===== src/rtl/parking_pkg.sv =====
// Shared types and helpers for the parking lot controller: gate FSM states,
// default hour boundaries and the time-of-day guest capacity rule.
package parking_pkg;

  typedef enum logic [1:0] {IDLE, OPEN, DENY} gate_state_e;

  localparam int DEF_DAY_START  = 8;
  localparam int DEF_RAMP_START = 13;
  localparam int DEF_RAMP_END   = 16;

  // Hours outside the day window (including nonsense hours > 23) get the full guest cap.
  function automatic int guest_cap(input logic [4:0] hour, input int gmin, input int gmax,
                                   input int day_start, input int ramp_start,
                                   input int ramp_end, input int step);
    int h;
    int cap;
    h = int'(hour);
    if (h >= day_start && h < ramp_start)     cap = gmin;
    else if (h >= ramp_start && h < ramp_end) cap = gmin + (h - ramp_start) * step;
    else                                      cap = gmax;
    return cap;
  endfunction

endpackage


===== src/rtl/parking_lot_ctrl_if.sv =====
// Entry/exit handshake and display bus between the lot sensors and the controller.
interface parking_lot_ctrl_if #(parameter int CNT_W = 10);
  logic [4:0]       hour;
  logic             entry_valid, entry_is_uni, entry_ready;
  logic             exit_valid, exit_is_uni;
  logic [CNT_W-1:0] uni_parked_car, parked_car, uni_vacated_space, vacated_space;
  logic             uni_is_vacated_space, is_vacated_space;
  logic             gate_open, entry_granted, entry_denied, exit_underflow;

  modport master (
    output hour, entry_valid, entry_is_uni, exit_valid, exit_is_uni,
    input  entry_ready, uni_parked_car, parked_car, uni_vacated_space, vacated_space,
           uni_is_vacated_space, is_vacated_space, gate_open, entry_granted,
           entry_denied, exit_underflow
  );

  modport slave (
    input  hour, entry_valid, entry_is_uni, exit_valid, exit_is_uni,
    output entry_ready, uni_parked_car, parked_car, uni_vacated_space, vacated_space,
           uni_is_vacated_space, is_vacated_space, gate_open, entry_granted,
           entry_denied, exit_underflow
  );
endinterface


===== src/rtl/parking_gate_fsm.sv =====
// Entry gate FSM: accepts one request when idle, then holds the barrier open
// for GATE_HOLD cycles on a grant or spends one cycle in DENY on a refusal.
module parking_gate_fsm
  import parking_pkg::*;
#(
  parameter int GATE_HOLD = 4
) (
  input  logic clk,
  input  logic reset,
  input  logic entry_valid,
  input  logic has_space,
  output logic entry_ready,
  output logic accept,
  output logic gate_open,
  output logic entry_granted,
  output logic entry_denied
);
  localparam int HOLD_W = (GATE_HOLD > 1) ? $clog2(GATE_HOLD) : 1;

  gate_state_e       state;
  logic [HOLD_W-1:0] hold_cnt;

  assign entry_ready = (state == IDLE);
  assign accept      = entry_ready && entry_valid && has_space;

  always_ff @(posedge clk or posedge reset) begin
    if (reset) begin
      state         <= IDLE;
      hold_cnt      <= '0;
      gate_open     <= 1'b0;
      entry_granted <= 1'b0;
      entry_denied  <= 1'b0;
    end else begin
      entry_granted <= 1'b0;
      entry_denied  <= 1'b0;
      case (state)
        IDLE: if (entry_valid) begin
          if (has_space) begin
            state         <= OPEN;
            gate_open     <= 1'b1;
            hold_cnt      <= HOLD_W'(GATE_HOLD - 1);
            entry_granted <= 1'b1;
          end else begin
            state        <= DENY;
            entry_denied <= 1'b1;
          end
        end
        // hold_cnt counts the open cycles still to go after the current one
        OPEN: if (hold_cnt == '0) begin
          state     <= IDLE;
          gate_open <= 1'b0;
        end else begin
          hold_cnt <= hold_cnt - 1'b1;
        end
        DENY:    state <= IDLE;
        default: state <= IDLE;
      endcase
    end
  end

endmodule


===== src/rtl/parking_lot_ctrl.sv =====
// Parking occupancy controller: per-class counters, free-space arithmetic with
// saturation, exit handling, and the entry gate FSM.
module parking_lot_ctrl
  import parking_pkg::*;
#(
  parameter int CNT_W      = 10,
  parameter int TOTAL_CAP  = 700,
  parameter int UNI_CAP    = 500,
  parameter int GUEST_MIN  = 200,
  parameter int GUEST_MAX  = 500,
  parameter int DAY_START  = DEF_DAY_START,
  parameter int RAMP_START = DEF_RAMP_START,
  parameter int RAMP_END   = DEF_RAMP_END,
  parameter int RAMP_STEP  = 50,
  parameter int GATE_HOLD  = 4
) (
  input logic               clk,
  input logic               reset,
  parking_lot_ctrl_if.slave bus
);
  localparam logic [CNT_W-1:0] TOTAL = CNT_W'(TOTAL_CAP);
  localparam logic [CNT_W-1:0] UNI   = CNT_W'(UNI_CAP);

  logic [CNT_W-1:0] uni_cnt, guest_cnt, gcap, total_free, uni_vac, guest_vac;
  logic             uni_ok, guest_ok, accept;
  logic             inc_uni, inc_guest, dec_uni, dec_guest;

  assign gcap       = CNT_W'(guest_cap(bus.hour, GUEST_MIN, GUEST_MAX, DAY_START,
                                       RAMP_START, RAMP_END, RAMP_STEP));
  assign total_free = TOTAL - uni_cnt - guest_cnt;

  // Caps can fall below occupancy when the hour changes, so clamp instead of wrapping.
  assign uni_vac   = (uni_cnt   >= UNI)  ? '0 : UNI  - uni_cnt;
  assign guest_vac = (guest_cnt >= gcap) ? '0 : gcap - guest_cnt;
  assign uni_ok    = (uni_vac   != '0) && (total_free != '0);
  assign guest_ok  = (guest_vac != '0) && (total_free != '0);

  parking_gate_fsm #(.GATE_HOLD(GATE_HOLD)) u_gate (
    .clk           (clk),
    .reset         (reset),
    .entry_valid   (bus.entry_valid),
    .has_space     (bus.entry_is_uni ? uni_ok : guest_ok),
    .entry_ready   (bus.entry_ready),
    .accept        (accept),
    .gate_open     (bus.gate_open),
    .entry_granted (bus.entry_granted),
    .entry_denied  (bus.entry_denied)
  );

  assign inc_uni   = accept &&  bus.entry_is_uni;
  assign inc_guest = accept && !bus.entry_is_uni;
  assign dec_uni   = bus.exit_valid &&  bus.exit_is_uni && (uni_cnt   != '0);
  assign dec_guest = bus.exit_valid && !bus.exit_is_uni && (guest_cnt != '0);

  // Entry and exit of the same class on one edge cancel out.
  always_ff @(posedge clk or posedge reset) begin
    if (reset) begin
      uni_cnt            <= '0;
      guest_cnt          <= '0;
      bus.exit_underflow <= 1'b0;
    end else begin
      uni_cnt            <= uni_cnt   + CNT_W'(inc_uni)   - CNT_W'(dec_uni);
      guest_cnt          <= guest_cnt + CNT_W'(inc_guest) - CNT_W'(dec_guest);
      bus.exit_underflow <= bus.exit_valid &&
                            (bus.exit_is_uni ? (uni_cnt == '0) : (guest_cnt == '0));
    end
  end

  assign bus.uni_parked_car       = uni_cnt;
  assign bus.parked_car           = guest_cnt;
  assign bus.uni_vacated_space    = uni_vac;
  assign bus.vacated_space        = guest_vac;
  assign bus.uni_is_vacated_space = uni_ok;
  assign bus.is_vacated_space     = guest_ok;

endmodule

===== src/flat_wrapper.sv =====
// flat-port wrapper written by rule: the top's interface ports become plain ports
module parking_lot_ctrl_flat import parking_pkg::*;
#(
  parameter int CNT_W      = 10,
  parameter int TOTAL_CAP  = 700,
  parameter int UNI_CAP    = 500,
  parameter int GUEST_MIN  = 200,
  parameter int GUEST_MAX  = 500,
  parameter int DAY_START  = DEF_DAY_START,
  parameter int RAMP_START = DEF_RAMP_START,
  parameter int RAMP_END   = DEF_RAMP_END,
  parameter int RAMP_STEP  = 50,
  parameter int GATE_HOLD  = 4
)
  (clk, reset, bus_hour, bus_entry_valid, bus_entry_is_uni, bus_exit_valid, bus_exit_is_uni, bus_entry_ready, bus_uni_parked_car, bus_parked_car, bus_uni_vacated_space, bus_vacated_space, bus_uni_is_vacated_space, bus_is_vacated_space, bus_gate_open, bus_entry_granted, bus_entry_denied, bus_exit_underflow);
  parking_lot_ctrl_if #(.CNT_W(CNT_W)) bus_i ();
  input logic clk;
  input logic reset;
  input wire logic [$bits(bus_i.hour)-1:0] bus_hour;
  input wire logic [$bits(bus_i.entry_valid)-1:0] bus_entry_valid;
  input wire logic [$bits(bus_i.entry_is_uni)-1:0] bus_entry_is_uni;
  input wire logic [$bits(bus_i.exit_valid)-1:0] bus_exit_valid;
  input wire logic [$bits(bus_i.exit_is_uni)-1:0] bus_exit_is_uni;
  output wire logic [$bits(bus_i.entry_ready)-1:0] bus_entry_ready;
  output wire logic [$bits(bus_i.uni_parked_car)-1:0] bus_uni_parked_car;
  output wire logic [$bits(bus_i.parked_car)-1:0] bus_parked_car;
  output wire logic [$bits(bus_i.uni_vacated_space)-1:0] bus_uni_vacated_space;
  output wire logic [$bits(bus_i.vacated_space)-1:0] bus_vacated_space;
  output wire logic [$bits(bus_i.uni_is_vacated_space)-1:0] bus_uni_is_vacated_space;
  output wire logic [$bits(bus_i.is_vacated_space)-1:0] bus_is_vacated_space;
  output wire logic [$bits(bus_i.gate_open)-1:0] bus_gate_open;
  output wire logic [$bits(bus_i.entry_granted)-1:0] bus_entry_granted;
  output wire logic [$bits(bus_i.entry_denied)-1:0] bus_entry_denied;
  output wire logic [$bits(bus_i.exit_underflow)-1:0] bus_exit_underflow;
  assign bus_i.hour = bus_hour;
  assign bus_i.entry_valid = bus_entry_valid;
  assign bus_i.entry_is_uni = bus_entry_is_uni;
  assign bus_i.exit_valid = bus_exit_valid;
  assign bus_i.exit_is_uni = bus_exit_is_uni;
  assign bus_entry_ready = bus_i.entry_ready;
  assign bus_uni_parked_car = bus_i.uni_parked_car;
  assign bus_parked_car = bus_i.parked_car;
  assign bus_uni_vacated_space = bus_i.uni_vacated_space;
  assign bus_vacated_space = bus_i.vacated_space;
  assign bus_uni_is_vacated_space = bus_i.uni_is_vacated_space;
  assign bus_is_vacated_space = bus_i.is_vacated_space;
  assign bus_gate_open = bus_i.gate_open;
  assign bus_entry_granted = bus_i.entry_granted;
  assign bus_entry_denied = bus_i.entry_denied;
  assign bus_exit_underflow = bus_i.exit_underflow;
  parking_lot_ctrl #(.CNT_W(CNT_W), .TOTAL_CAP(TOTAL_CAP), .UNI_CAP(UNI_CAP), .GUEST_MIN(GUEST_MIN), .GUEST_MAX(GUEST_MAX), .DAY_START(DAY_START), .RAMP_START(RAMP_START), .RAMP_END(RAMP_END), .RAMP_STEP(RAMP_STEP), .GATE_HOLD(GATE_HOLD)) u_core (.clk(clk), .reset(reset), .bus(bus_i));
endmodule

===== config.mk =====
export PLATFORM = asap7
export DESIGN_NAME = parking_lot_ctrl_flat
export DESIGN_NICKNAME = d
export VERILOG_FILES = /design/src/rtl/parking_pkg.sv /design/src/rtl/parking_lot_ctrl_if.sv /design/src/rtl/parking_gate_fsm.sv /design/src/rtl/parking_lot_ctrl.sv /design/src/flat_wrapper.sv
export SDC_FILE = /design/constraint.sdc
export NUM_CORES = 1
export LEC_CHECK = 0
export BUFFER_PORTS_ARGS = -buffer_cell BUFx2_ASAP7_75t_R
export CAP_MARGIN = 10
export CORE_ASPECT_RATIO = 1.2
export CORE_MARGIN = 3
export CORE_UTILIZATION = 50
export CORNER = TC
export CTS_CLUSTER_DIAMETER = 40
export DETAILED_ROUTE_END_ITERATION = 8
export PLACE_DENSITY = 0.75
export SKIP_CTS_REPAIR_TIMING = 1
export SYNTH_ARGS = -nofsm -noshare
export SYNTH_HDL_FRONTEND = slang
export SYNTH_SLANG_ARGS = --single-unit

===== constraint.sdc =====
# times in ps, capacitances in fF
create_clock -name clk -period 1060 [get_ports clk]
set_input_delay 106 -clock clk [delete_from_list [all_inputs] [get_ports clk]]
set_output_delay 106 -clock clk [all_outputs]
set_load 1 [all_outputs]

==> results of run 1 <==
==> per-stage QoR <==
stage	cell area, um2	instances	util (%)
final	54.4	536	56.9
after global routing	54.4	536	56.9
after CTS	54.4	536	56.9
after detailed placement	54.1	532	56.6
after global placement	54.1	532	56.6
after floorplan	50.9	430	-
==> worst paths after layout <==
kind,slack (ps),start,end,cells after the start
max in group asynchronous,910,reset,u_core.bus.parked_car[7],2
hold / removal,63,bus_exit_valid,u_core.bus.exit_underflow,2
min in group asynchronous,106,reset,u_core.bus.uni_parked_car[9],2
setup reg to reg,354,u_core.bus.parked_car[2],u_core.bus.parked_car[8],18
hold reg to reg,76,u_core.bus.parked_car[9],u_core.bus.parked_car[9],1
setup / recovery,354,u_core.bus.parked_car[2],u_core.bus.parked_car[8],18
==> cell families (layout without fill, tap and decap cells) <==
| family | after synthesis | count (layout) | synth area share [%] |
|---|---|---|---|
| and+or+nand+nor | 141 | 141 | 26.8 |
| AOI/OAI and AO/OA | 87 | 87 | 19.9 |
| buffers and inverters | 80 | 108 | 10.6 |
| xor gates and xnor gates | 58 | 58 | 18.8 |
| DFF | 28 | 28 | 21.4 |
| adders and majority gates | 6 | 6 | 2.35 |
| other | 2 | 30 | 0.176 |
==> cells in the mapped netlist (3+ instances only) <==
cell type,count
AND3x1_ASAP7_75t_R,29
OR4x1_ASAP7_75t_R,10
OA211x2_ASAP7_75t_R,14
FAx1_ASAP7_75t_R,5
NAND2x1_ASAP7_75t_R,19
AO21x1_ASAP7_75t_R,20
OR2x4_ASAP7_75t_R,4
OA22x2_ASAP7_75t_R,3
DFFASRHQNx1_ASAP7_75t_R,28
AOI21x1_ASAP7_75t_R,7
BUFx8_ASAP7_75t_R,4
OR4x2_ASAP7_75t_R,4
AO221x1_ASAP7_75t_R,3
BUFx2_ASAP7_75t_R,19
OA21x2_ASAP7_75t_R,23
BUFx4f_ASAP7_75t_R,3
OR2x2_ASAP7_75t_R,8
AND2x2_ASAP7_75t_R,26
XOR2x2_ASAP7_75t_R,10
BUFx6f_ASAP7_75t_R,4
AND4x1_ASAP7_75t_R,7
XNOR2x1_ASAP7_75t_R,3
OR5x1_ASAP7_75t_R,6
AND5x1_ASAP7_75t_R,6
NOR2x1_ASAP7_75t_R,11
OAI21x1_ASAP7_75t_R,6
OR3x1_ASAP7_75t_R,8
XNOR2x2_ASAP7_75t_R,45
INVx1_ASAP7_75t_R,47
==> sequential cells by signal (all words and copies together), names as in the netlist <==
| register | flops |
|---|---|
| u_core.bus.uni_parked_car | 10 |
| u_core.bus.exit_underflow | 1 |
| u_core.u_gate.entry_denied | 1 |
| u_core.u_gate.hold_cnt | 2 |
| u_core.u_gate.state | 2 |
| u_core.bus.parked_car | 10 |
| u_core.u_gate.entry_granted | 1 |
| u_core.u_gate.gate_open | 1 |
==> layout make-up <==
class,instances,share of cell area [%]
Sequential cell,28,19.5
Inverter,49,3.99
Clock inverter,1,0.134
Clock buffer,3,0.402
Tie cell,30,2.41
Multi-Input combinational cell,292,62.0
Tap cell,78,4.18
Timing Repair Buffer,55,7.37
==> per-layer routing <==
layer | GRT usage, % | up-vias | part of all wire, %
M6 | 0 | 0 | 0
M1 | - | 1439 | -
M5 | 1.75 | 0 | 3.8
M2 | 10.2 | 2038 | 33
M3 | 11.3 | 189 | 51
M4 | 2.51 | 30 | 12
M7 | 0 | - | 0
==> layout by cell type, fill, tap and decap left out, drive strengths merged, types with 2 or more instances in the layout <==
cell type,synthesis,final
BUF,31,58
INV,49,50
XNOR2,48,48
AND3,29,29
DFFASRHQN,28,28
TIEHI,1,28
AND2,26,26
OA21,23,23
AO21,20,20
NAND2,19,19
OA211,14,14
OR4,14,14
OR2,12,12
NOR2,11,11
XOR2,10,10
AND4,9,9
OR3,8,8
AOI21,7,7
OAI21,6,6
AND5,6,6
OR5,6,6
FA,5,5
OA22,3,3
AO221,3,3
AOI211,2,2
OA31,2,2
OA33,2,2
OAI22,2,2
TIELO,1,2
==> where the power goes <==
part	leakage [uW]	internal [uW]	switching (uW)
clock network	0.000281	3.37	9.78
registers	0.00490	52.0	51.5
logic	0.0358	175	123
==> results summary, run 1 <==
The final-layout setup total negative slack is 0 ps. The post-CTS clock slew at the launch and capture registers of the worst setup and hold paths came out at 51 ps. The final count of hold timing violations is 0. The total of warnings raised by yosys is 1.

Cells with a size suffix above 1 make up between 40% and 50% of the layout. For this run, the top clock speed supported by timing is 1.42 GHz. The overall power after layout came out at 415 uW.

The largest net degree at the start of global routing is 29. Wires add up to 1140 um. Wire segments on M4 add up to 136 um in the final route. The overall overflow remaining after global route is 0. The share of flip-flops with an asynchronous set or reset came out at 100%. Buffers inserted during clock tree synthesis total 3. Counting along the longest clock path gives a buffer depth of 2. The netlist uses 43 different library cells. The worst setup path is captured at a register.

At the worst endpoint, the required time is ~1100 ps. The die is 16.9 um tall. The die outline area came out at 256 um2.

For this run, the leading register cell type out of synthesis is DFFASRHQNx1_ASAP7_75t_R. The number of max-slew violations in the final report is 0. The placeable core area came out at 95.5 um2. Global routing used 5.31% of the available tracks across all layers.

The average wire per standard cell is 2.13 um. TritonCTS built the clock tree. The static leakage came out at between 0.04 and 0.05 uW. The number of vias after detailed routing came out at roughly 3700. On the worst path, the slowest cell contributes a delay of 119 ps. The tightest slew margin relative to the limit came out at 22.9%.

The mean area per synthesized cell came out at 0.124 um2. The number of max-cap violations came out at 0. The actual transition at the worst max-transition pin came out at 247 ps. The first global-routing pass estimated 1780 um of wire. In this design, the critical path's most frequently occurring cell is OA21x2_ASAP7_75t_R. The initial utilization of the core area, before any placement, comes to a little over half. STA classifies the critical path startpoint as a register.

The hold slack came out at 63.2 ps. Clock tree synthesis found a total of 28 sinks. The largest total area in the synthesized netlist belongs to DFFASRHQNx1_ASAP7_75t_R.

The worst path setup slack after routing is 354 ps. The M3 routed wirelength is roughly 600 um. For this run, the register share of the synthesized area comes to 21.4%.

The register bit count reported by yosys is 28. The synthesized netlist occupies a cell area of 49.7 um2. The post-route M2 wirelength came out at 380 um. The first routing iteration left 97 violations.

The total number of placement rows is 39. The worst hold path belongs to the class input pin to register. In this design, the largest share of critical-path delay is due to simple AND/OR/NAND/NOR gates. The data arrival time at the worst-slack endpoint came out at around 750 ps.

The filler cells instantiated in the layout total roughly 570. The power per unit of standard cell area is 7640 nW/um2. The antenna violation net count after detailed routing came out at 0. The H-tree depth is 1. The area growth from synthesis to layout came out at 9.45%.

The pre-CTS setup slack is 347 ps. The multi-input combinational cell area came out at between 30 and 40 um2. The sequential standard cell area is 10.6 um2. The cell sitting at the root of the clock tree is a BUFx2_ASAP7_75t_R. Setup repair after global routing left no endpoint under its margin.

The run finished with clean final reports. The HPWL after detailed placement came out at roughly 900 um. The clock latency of the later-clocked register in the worst-skew pair is 55 ps. The peak fanout along the critical path is 18.

The number of antenna repair diodes is 0. By area the synthesized netlist is led by DFFASRHQNx1_ASAP7_75t_R 21%, XNOR2x2_ASAP7_75t_R 15%, AND3x1_ASAP7_75t_R 5.1%, OA21x2_ASAP7_75t_R 4.7%, AND2x2_ASAP7_75t_R 4.6%. The count of buffers added on input and output ports is 55. The signal on the critical path passes through XOR2x2, NAND2x1, OA211x2, NOR2x1, OA21x2, FAx1, OR4x2, OR4x1, OR2x4, NAND2x1, INVx1, FAx1, OA21x2, AO21x1, AND4x1, OA21x2, AO21x1, XNOR2x2. The number of design rule violations left after detail routing is 0. The setup path with the least slack is of type register to register. The total number of nets in the final design came out at 475. The floorplan die width came out at 15.1 um. The worst vdd rail ir drop is 2.25 mV. The top cell type by area accounts for between 20% and 30% of the synthesized area. The worst clock skew on the final layout is 6.95 ps. The total I/O pin count came out at 58.

The via count normalized by instance count is 6.90. The number of buffers and inverters on the critical path is 1. The via count of the first global-routing pass came out at approximately 3400. The slowest stage of the critical path belongs to the cell DFFASRHQNx1_ASAP7_75t_R.

The clock period could shrink to approximately 710 ps. The number of iterations in the first detailed-routing pass came out at 4. In the finished design, the share of the clock period the worst path needs comes to around 67%.

The final weighted congestion in routability-driven placement is 0.572. In the synthesized netlist, the number of instances is about 400. Setup violations remaining at the end of the flow were counted as 0.
Power figures use the tool's default switching activity.
==> run 2: changes to the inputs <==
--- a/config.mk
+++ b/config.mk
@@ -13,7 +13,7 @@
 export CORNER = TC
 export CTS_CLUSTER_DIAMETER = 40
 export DETAILED_ROUTE_END_ITERATION = 8
-export PLACE_DENSITY = 0.75
+export PLACE_DENSITY = 0.78
 export SKIP_CTS_REPAIR_TIMING = 1
 export SYNTH_ARGS = -nofsm -noshare
 export SYNTH_HDL_FRONTEND = slang
==> constraint.sdc (replaced) <==
# times in ps, capacitances in fF
create_clock -name clk -period 600 [get_ports clk]
set_input_delay 60 -clock clk [delete_from_list [all_inputs] [get_ports clk]]
set_output_delay 60 -clock clk [all_outputs]
set_load 1 [all_outputs]
==> results summary, run 2 (synthesized netlist as in run 1, its figures left out) <==
The routed layout has 3993 vias. Global routing consumed, on the M4 layer, 2.63% of the routing resources. The category of the worst setup path capture point is a register.

The static leakage is 0.0454 uW. The clock latency of the later-clocked register in the worst-skew pair came out at ~55 ps. The largest net degree at the start of global routing came out at 29. The final-layout setup total negative slack came out at 0 ps. The total number of placement rows came out at 39. Measured along the x axis, the die boundary spans 15.1 um. The worst clock skew on the final layout came out at 6.35 ps. Routability-driven placement finished with a final weighted congestion of approximately 0.57.

Of the cells placed in the final design, the portion with a size suffix greater than 1 is 49.7%. The power per unit of standard cell area is 13600 nW/um2. The completed layout was analyzed and its total power is approximately 800 uW. The global-route wire length before repair is ~1900 um. The peak-usage layer in the global routing report is M3. The data required time at the worst endpoint came out at approximately 640 ps. TritonCTS built the clock tree. The die outline height is between 15 and 20 um. Based on the critical path, the design can be clocked at up to 1.70 GHz. The number of iterations in the first detailed-routing pass came out at 4. The actual transition at the worst max-transition pin came out at 251 ps. Summing all non-filler instances in the final layout gives an area of 57.6 um2. The via count of the first global-routing pass is 3608. The worst vdd rail ir drop came out at 3.66 mV.

The tree built by TritonCTS fans out to 28 sinks. Of the available clock period, the critical path in the final layout requires 97.9%. The number of design rule violations left after detail routing is 0. The run finished with clean final reports. The H-tree depth came out at 1. The number of max-slew violations in the final report is 0. In this run, CTS created clock tree buffers numbering 3. The number of filler cells placed in the layout is 531. The number of max-cap violations is 0.

The time the worst path needs with I/O delays and setup came out at 587 ps. In the final design database the tool counted 508 nets. In this run the tightest slew margin relative to its limit is 21.5%. The most common cell after layout, fill and taps aside is BUFx2_ASAP7_75t_R.

The area growth from synthesis to layout came out at 15.9%. The hold slack came out at about 18 ps. The initial DRC count came out at 102.

The overall overflow remaining after global route is 0. The antenna violation net count after detailed routing came out at 0. The root buffer cell chosen for the clock tree is BUFx2_ASAP7_75t_R. Dividing the detail-routed wire length by the instance count gives between 2 and 2.5 um. Buffers placed on the I/O ports in this run total 55. Once the floorplan was initialized, standard cells occupied 52.0% of the core.

The total routed wirelength is 1220 um. The final standard cell utilization of the core came out at between 60% and 70%. The placeable core area is 95.5 um2. The die covers 256 um2. The worst setup path is launched from a register. The number of buffers on the longest clock path came out at 2. In this run the worst hold path is classified as input pin to register. The data arrival time at the worst-slack endpoint is 632 ps. The M2 track utilization from global routing is 10.6%. Using the TritonRoute via totals, the vias-per-cell ratio works out to 7.02. The top cell types in the final layout, fill and taps aside, are 58 x BUFx2_ASAP7_75t_R, 46 x INVx1_ASAP7_75t_R, 45 x XNOR2x2_ASAP7_75t_R, 32 x BUFx3_ASAP7_75t_R, 29 x AND3x1_ASAP7_75t_R. The critical path class is register to register.

Setup repair after global routing could not meet its margin everywhere. The HPWL after detailed placement is 1000 um. The count of final setup violators came out at 0. Along the worst path, the maximum fanout reaches 5.

The repair_antennas step left the layout with diodes totalling 0. The placed cell area is 56.9 um2. The post-CTS clock slew at the launch and capture registers of the worst setup and hold paths is 50 ps. The M3 capacity usage during global routing came out at 12.0%.

The final count of hold timing violations is 0. The global router's overall resource usage is 5.60%. The total I/O pin count came out at slightly below 60.
==> run 2: cell types whose count changed in the layout (fill, tap and decap cells not counted), sizes merged <==
| cell | previous run | this run |
|---|---|---|
| BUF | 58 | 91 |
==> run 2: per-layer routing <==
metal | vias to the layer above | wire length [um]
M2 | 2196 | 390
M5 | 0 | 45
M1 | 1505 | -
M3 | 268 | 620
M4 | 24 | 166
M7 | - | 0
M6 | 0 | 0
==> run 2: report_power, final <==
part           total, uW  internal (uW)  switching [uW]
combinational        631            345             286
clock               23.5           5.95            17.6
sequential           131           91.6            39.0
==> run 2: area by class of cell <==
| cell class | instances | area [um2] | share of cell area, % |
|---|---|---|---|
| multi-input cells | 292 | 34.0 | 59.0 |
| flip-flops and latches | 28 | 10.6 | 18.4 |
| repair buffers | 88 | 6.95 | 12.1 |
| well taps | 78 | 2.27 | 3.95 |
| inverters | 49 | 2.19 | 3.80 |
| tie cells | 30 | 1.31 | 2.28 |
| clock buffers | 3 | 0.219 | 0.380 |
| clock inverters | 1 | 0.0729 | 0.127 |
==> run 2: worst paths after layout <==
kind	from	to	slack (ps)	cells past startpoint
setup / recovery	u_core.bus.parked_car[2]	u_core.bus.parked_car[8]	13	18
hold / removal	bus_exit_valid	u_core.bus.exit_underflow	18	2
setup reg to reg	u_core.bus.parked_car[2]	u_core.bus.parked_car[8]	13	18
hold reg to reg	u_core.bus.parked_car[9]	u_core.bus.parked_car[9]	75	1
max in group asynchronous	reset	u_core.bus.uni_parked_car[6]	495	2
min in group asynchronous	reset	u_core.bus.uni_parked_car[9]	57	2
==> run 2: critical path, stage by stage (launching register included) <==
cell	delay (ps)
DFFASRHQNx1_ASAP7_75t_R	76
XOR2x2_ASAP7_75t_R	46
OAI21x1_ASAP7_75t_R	12
OA211x2_ASAP7_75t_R	45
NOR2x2_ASAP7_75t_R	15
OA21x2_ASAP7_75t_R	26
FAx1_ASAP7_75t_R	41
OR4x2_ASAP7_75t_R	44
OR4x1_ASAP7_75t_R	40
OR2x6_ASAP7_75t_R	31
NAND2x2_ASAP7_75t_R	15
INVx2_ASAP7_75t_R	10
FAx1_ASAP7_75t_R	30
OA21x2_ASAP7_75t_R	31
AO21x2_ASAP7_75t_R	21
AND4x1_ASAP7_75t_R	32
OA21x2_ASAP7_75t_R	21
AO21x1_ASAP7_75t_R	17
XNOR2x2_ASAP7_75t_R	22
==> run 2: per-stage QoR <==
stage,worst slack [ps],instances
2_1_floorplan,1.67,430
3_3_place_gp,16.6,561
3_5_place_dp,6.69,561
4_1_cts,-2.23,565
5_1_grt,-2.83,569
6_report,12.7,569
==> run 3: changes to the inputs <==
--- a/config.mk
+++ b/config.mk
@@ -13,7 +13,7 @@
 export CORNER = TC
 export CTS_CLUSTER_DIAMETER = 40
 export DETAILED_ROUTE_END_ITERATION = 8
-export PLACE_DENSITY = 0.78
+export PLACE_DENSITY = 0.82
 export SKIP_CTS_REPAIR_TIMING = 1
 export SYNTH_ARGS = -nofsm -noshare
 export SYNTH_HDL_FRONTEND = slang
==> results summary, run 3 (synthesized netlist as in run 1, its figures left out) <==
The actual transition at the worst max-transition pin is 249 ps. The antenna violation net count after detailed routing came out at 0. The global router's overall resource usage is between 5 and 6%. The post-CTS clock slew at the launch and capture registers of the worst setup and hold paths came out at about 49 ps. The final route contains 3952 vias. The tightest slew margin relative to the limit is 22.0%. The die is 16.9 um tall.

Counting the buffers created by CTS gives 3. The number of design rule violations left after detail routing came out at 0. In this run the worst path has a maximum fanout of 5. The average wire per standard cell is a little over 2 um. The via count of the first global-routing pass came to 3675. The initial DRC count came out at 96. The clock network accounts for 2.9% of the total power.

The clock reaches the later pin of the worst-skew pair after 54 ps. The placed cell area came out at 56.7 um2. The total I/O pin count is 58. The most critical setup path has its startpoint at u_core.bus.parked_car[2]. The most common cell after layout, fill and taps aside is BUFx2_ASAP7_75t_R. The worst setup path is launched from a register. The static leakage came out at 0.0459 uW. The internal portion of total power came out at 446 uW. The total number of placement rows is 39.

The area of all placed cells without fillers came out at approximately 58 um2. In the layout the commonest cells are 58 x BUFx2_ASAP7_75t_R, 46 x INVx1_ASAP7_75t_R, 45 x XNOR2x2_ASAP7_75t_R, 33 x BUFx3_ASAP7_75t_R, 29 x AND3x1_ASAP7_75t_R. Clock tree synthesis selected as its root buffer the cell BUFx2_ASAP7_75t_R. The switching fraction of total power is between 40% and 50%.

The time the worst path needs with I/O delays and setup is 600 ps. The total number of nets in the final design is 510. The maximum frequency from static timing analysis is roughly 1.7 GHz. The die covers 256 um2.

The clock net sink count is 28. Across the run, the number of max-cap violations was 0. The worst hold path was traced through 2 stages. The data required time at the worst endpoint came out at 641 ps. The power spent charging and discharging nets is 343 uW. At the worst endpoint, the arrival time is 641 ps.

From synthesis to final layout, the design area changed by 16.4%. The worst path setup slack after routing is -0.0308 ps. TritonCTS built the clock tree.

The congestion estimate from routability-driven global placement came to 0.582. The path category of the worst min-delay check is input pin to register. The register share of total power is around 16%.

The worst setup path is captured at a register. The largest net degree at the start of global routing is 29. The number of iterations in the first detailed-routing pass is 4. The number of standard cells in the layout, taps in and fillers out came out at approximately 570.

The total routed wirelength is 1190 um. The number of max-slew violations in the final report was 0. The startpoint identified for the worst hold timing path is bus_exit_valid. The worst vdd rail ir drop is 3.60 mV.

The flow ran to the end, but the final reports show violations. The worst clock skew on the final layout came out at 6.83 ps. The via count normalized by instance count came out at 6.92.

The checks that failed: negative setup slack. The overall power after layout came out at 789 uW. The power per unit of standard cell area came out at 13600 nW/um2. The floorplan die width came out at 15.1 um. The HPWL after detailed placement is around 980 um. The fraction of final layout cells with drive strength greater than 1 is around 50%. The critical path class is register to register. Setup repair after global routing could not meet its margin everywhere.

In the final timing run, aggregate negative setup slack is -0.0308 ps. The final count of hold timing violations is 0. In this run the number of H-tree levels came out at 1. The global-route wire length before repair is 1850 um.

The final standard cell utilization of the core is roughly three fifths. The number of buffers on the longest clock path is 2. Measured in cells, the most critical reg-to-reg path has a length of 19. The worst register-to-register path begins at u_core.bus.parked_car[2]. The overall overflow remaining after global route came out at 0. The worst path uses 100% of the clock period. Setup violations remaining at the end of the flow were counted as 1. The combinational power share came out at about four fifths.

The number of port buffers came out at 55. The placeable core area came out at 95.5 um2. 0 antenna diodes ended up in the layout. The placed cell count came out at 560. The initial standard-cell utilization of the core came out at 52.0%.
[run 3: path summary, 6_finish.rpt]
path                            slack (ps)                      endpoint
worst max-delay path                 -0.03      u_core.bus.parked_car[8]
worst min-delay path                    20     u_core.bus.exit_underflow
worst max register to register       -0.03      u_core.bus.parked_car[8]
worst min register to register          76     u_core.u_gate.hold_cnt[1]
max in group asynchronous              496      u_core.bus.parked_car[1]
min in group asynchronous               58  u_core.bus.uni_parked_car[9]
[run 3: critical path: stages (launching register included)]
cell and delay [ps]:
DFFASRHQNx1_ASAP7_75t_R 76, XOR2x2_ASAP7_75t_R 49, OAI21x1_ASAP7_75t_R 13, OA211x2_ASAP7_75t_R 45, NOR2x2_ASAP7_75t_R 14, BUFx6f_ASAP7_75t_R 18
FAx1_ASAP7_75t_R 20, XNOR2x1_ASAP7_75t_R 27, OR4x2_ASAP7_75t_R 45, OR4x1_ASAP7_75t_R 41, OR2x6_ASAP7_75t_R 32, NAND2x2_ASAP7_75t_R 16
INVx2_ASAP7_75t_R 10, FAx1_ASAP7_75t_R 32, OA21x2_ASAP7_75t_R 31, AO21x2_ASAP7_75t_R 22, AND4x1_ASAP7_75t_R 32, OA21x2_ASAP7_75t_R 21
AO21x1_ASAP7_75t_R 17, XNOR2x2_ASAP7_75t_R 23
[run 3: cell type report]
cell class / count / area [um2]
Sequential cell: 28 / 10.6
Tap cell: 78 / 2.27
Multi-Input combinational cell: 292 / 34.0
Clock inverter: 1 / 0.0729
Clock buffer: 3 / 0.219
Inverter: 49 / 2.19
Tie cell: 30 / 1.31
Timing Repair Buffer: 90 / 7.16
Fill cell: 525 / 37.7
[run 3: routing by layer]
layer / global-route usage [%] / share of wire (%) / wire, um / vias to the layer above
M7: 0 / 0 / 0 / -
M6: 0 / 0 / 0 / 0
M5: 1.44 / 3.0 / 36 / 2
M4: 2.72 / 14 / 171 / 30
M3: 12.2 / 52 / 614 / 256
M2: 10.2 / 31 / 362 / 2154
M1: - / - / - / 1510
[run 3: power by group through the flow]
stage,clock network (uW),logic [uW],registers (uW)
after global placement,0,613,126
after detailed placement,0,620,127
after CTS,23.5,623,125
after global routing,25.1,671,127
final,23.3,641,125
after floorplan,0,561,108
[run 3: through the flow]
| step | hold slack [ps] | setup slack (ps) |
|---|---|---|
| 3_3_place_gp | 74.9 | 7.00 |
| 3_5_place_dp | 76.4 | -3.93 |
| 5_1_grt | 16.2 | -22.0 |
| 2_1_floorplan | 61.6 | 1.67 |
| 4_1_cts | 18.8 | -10.3 |
| 6_report | 20.0 | -0.0308 |
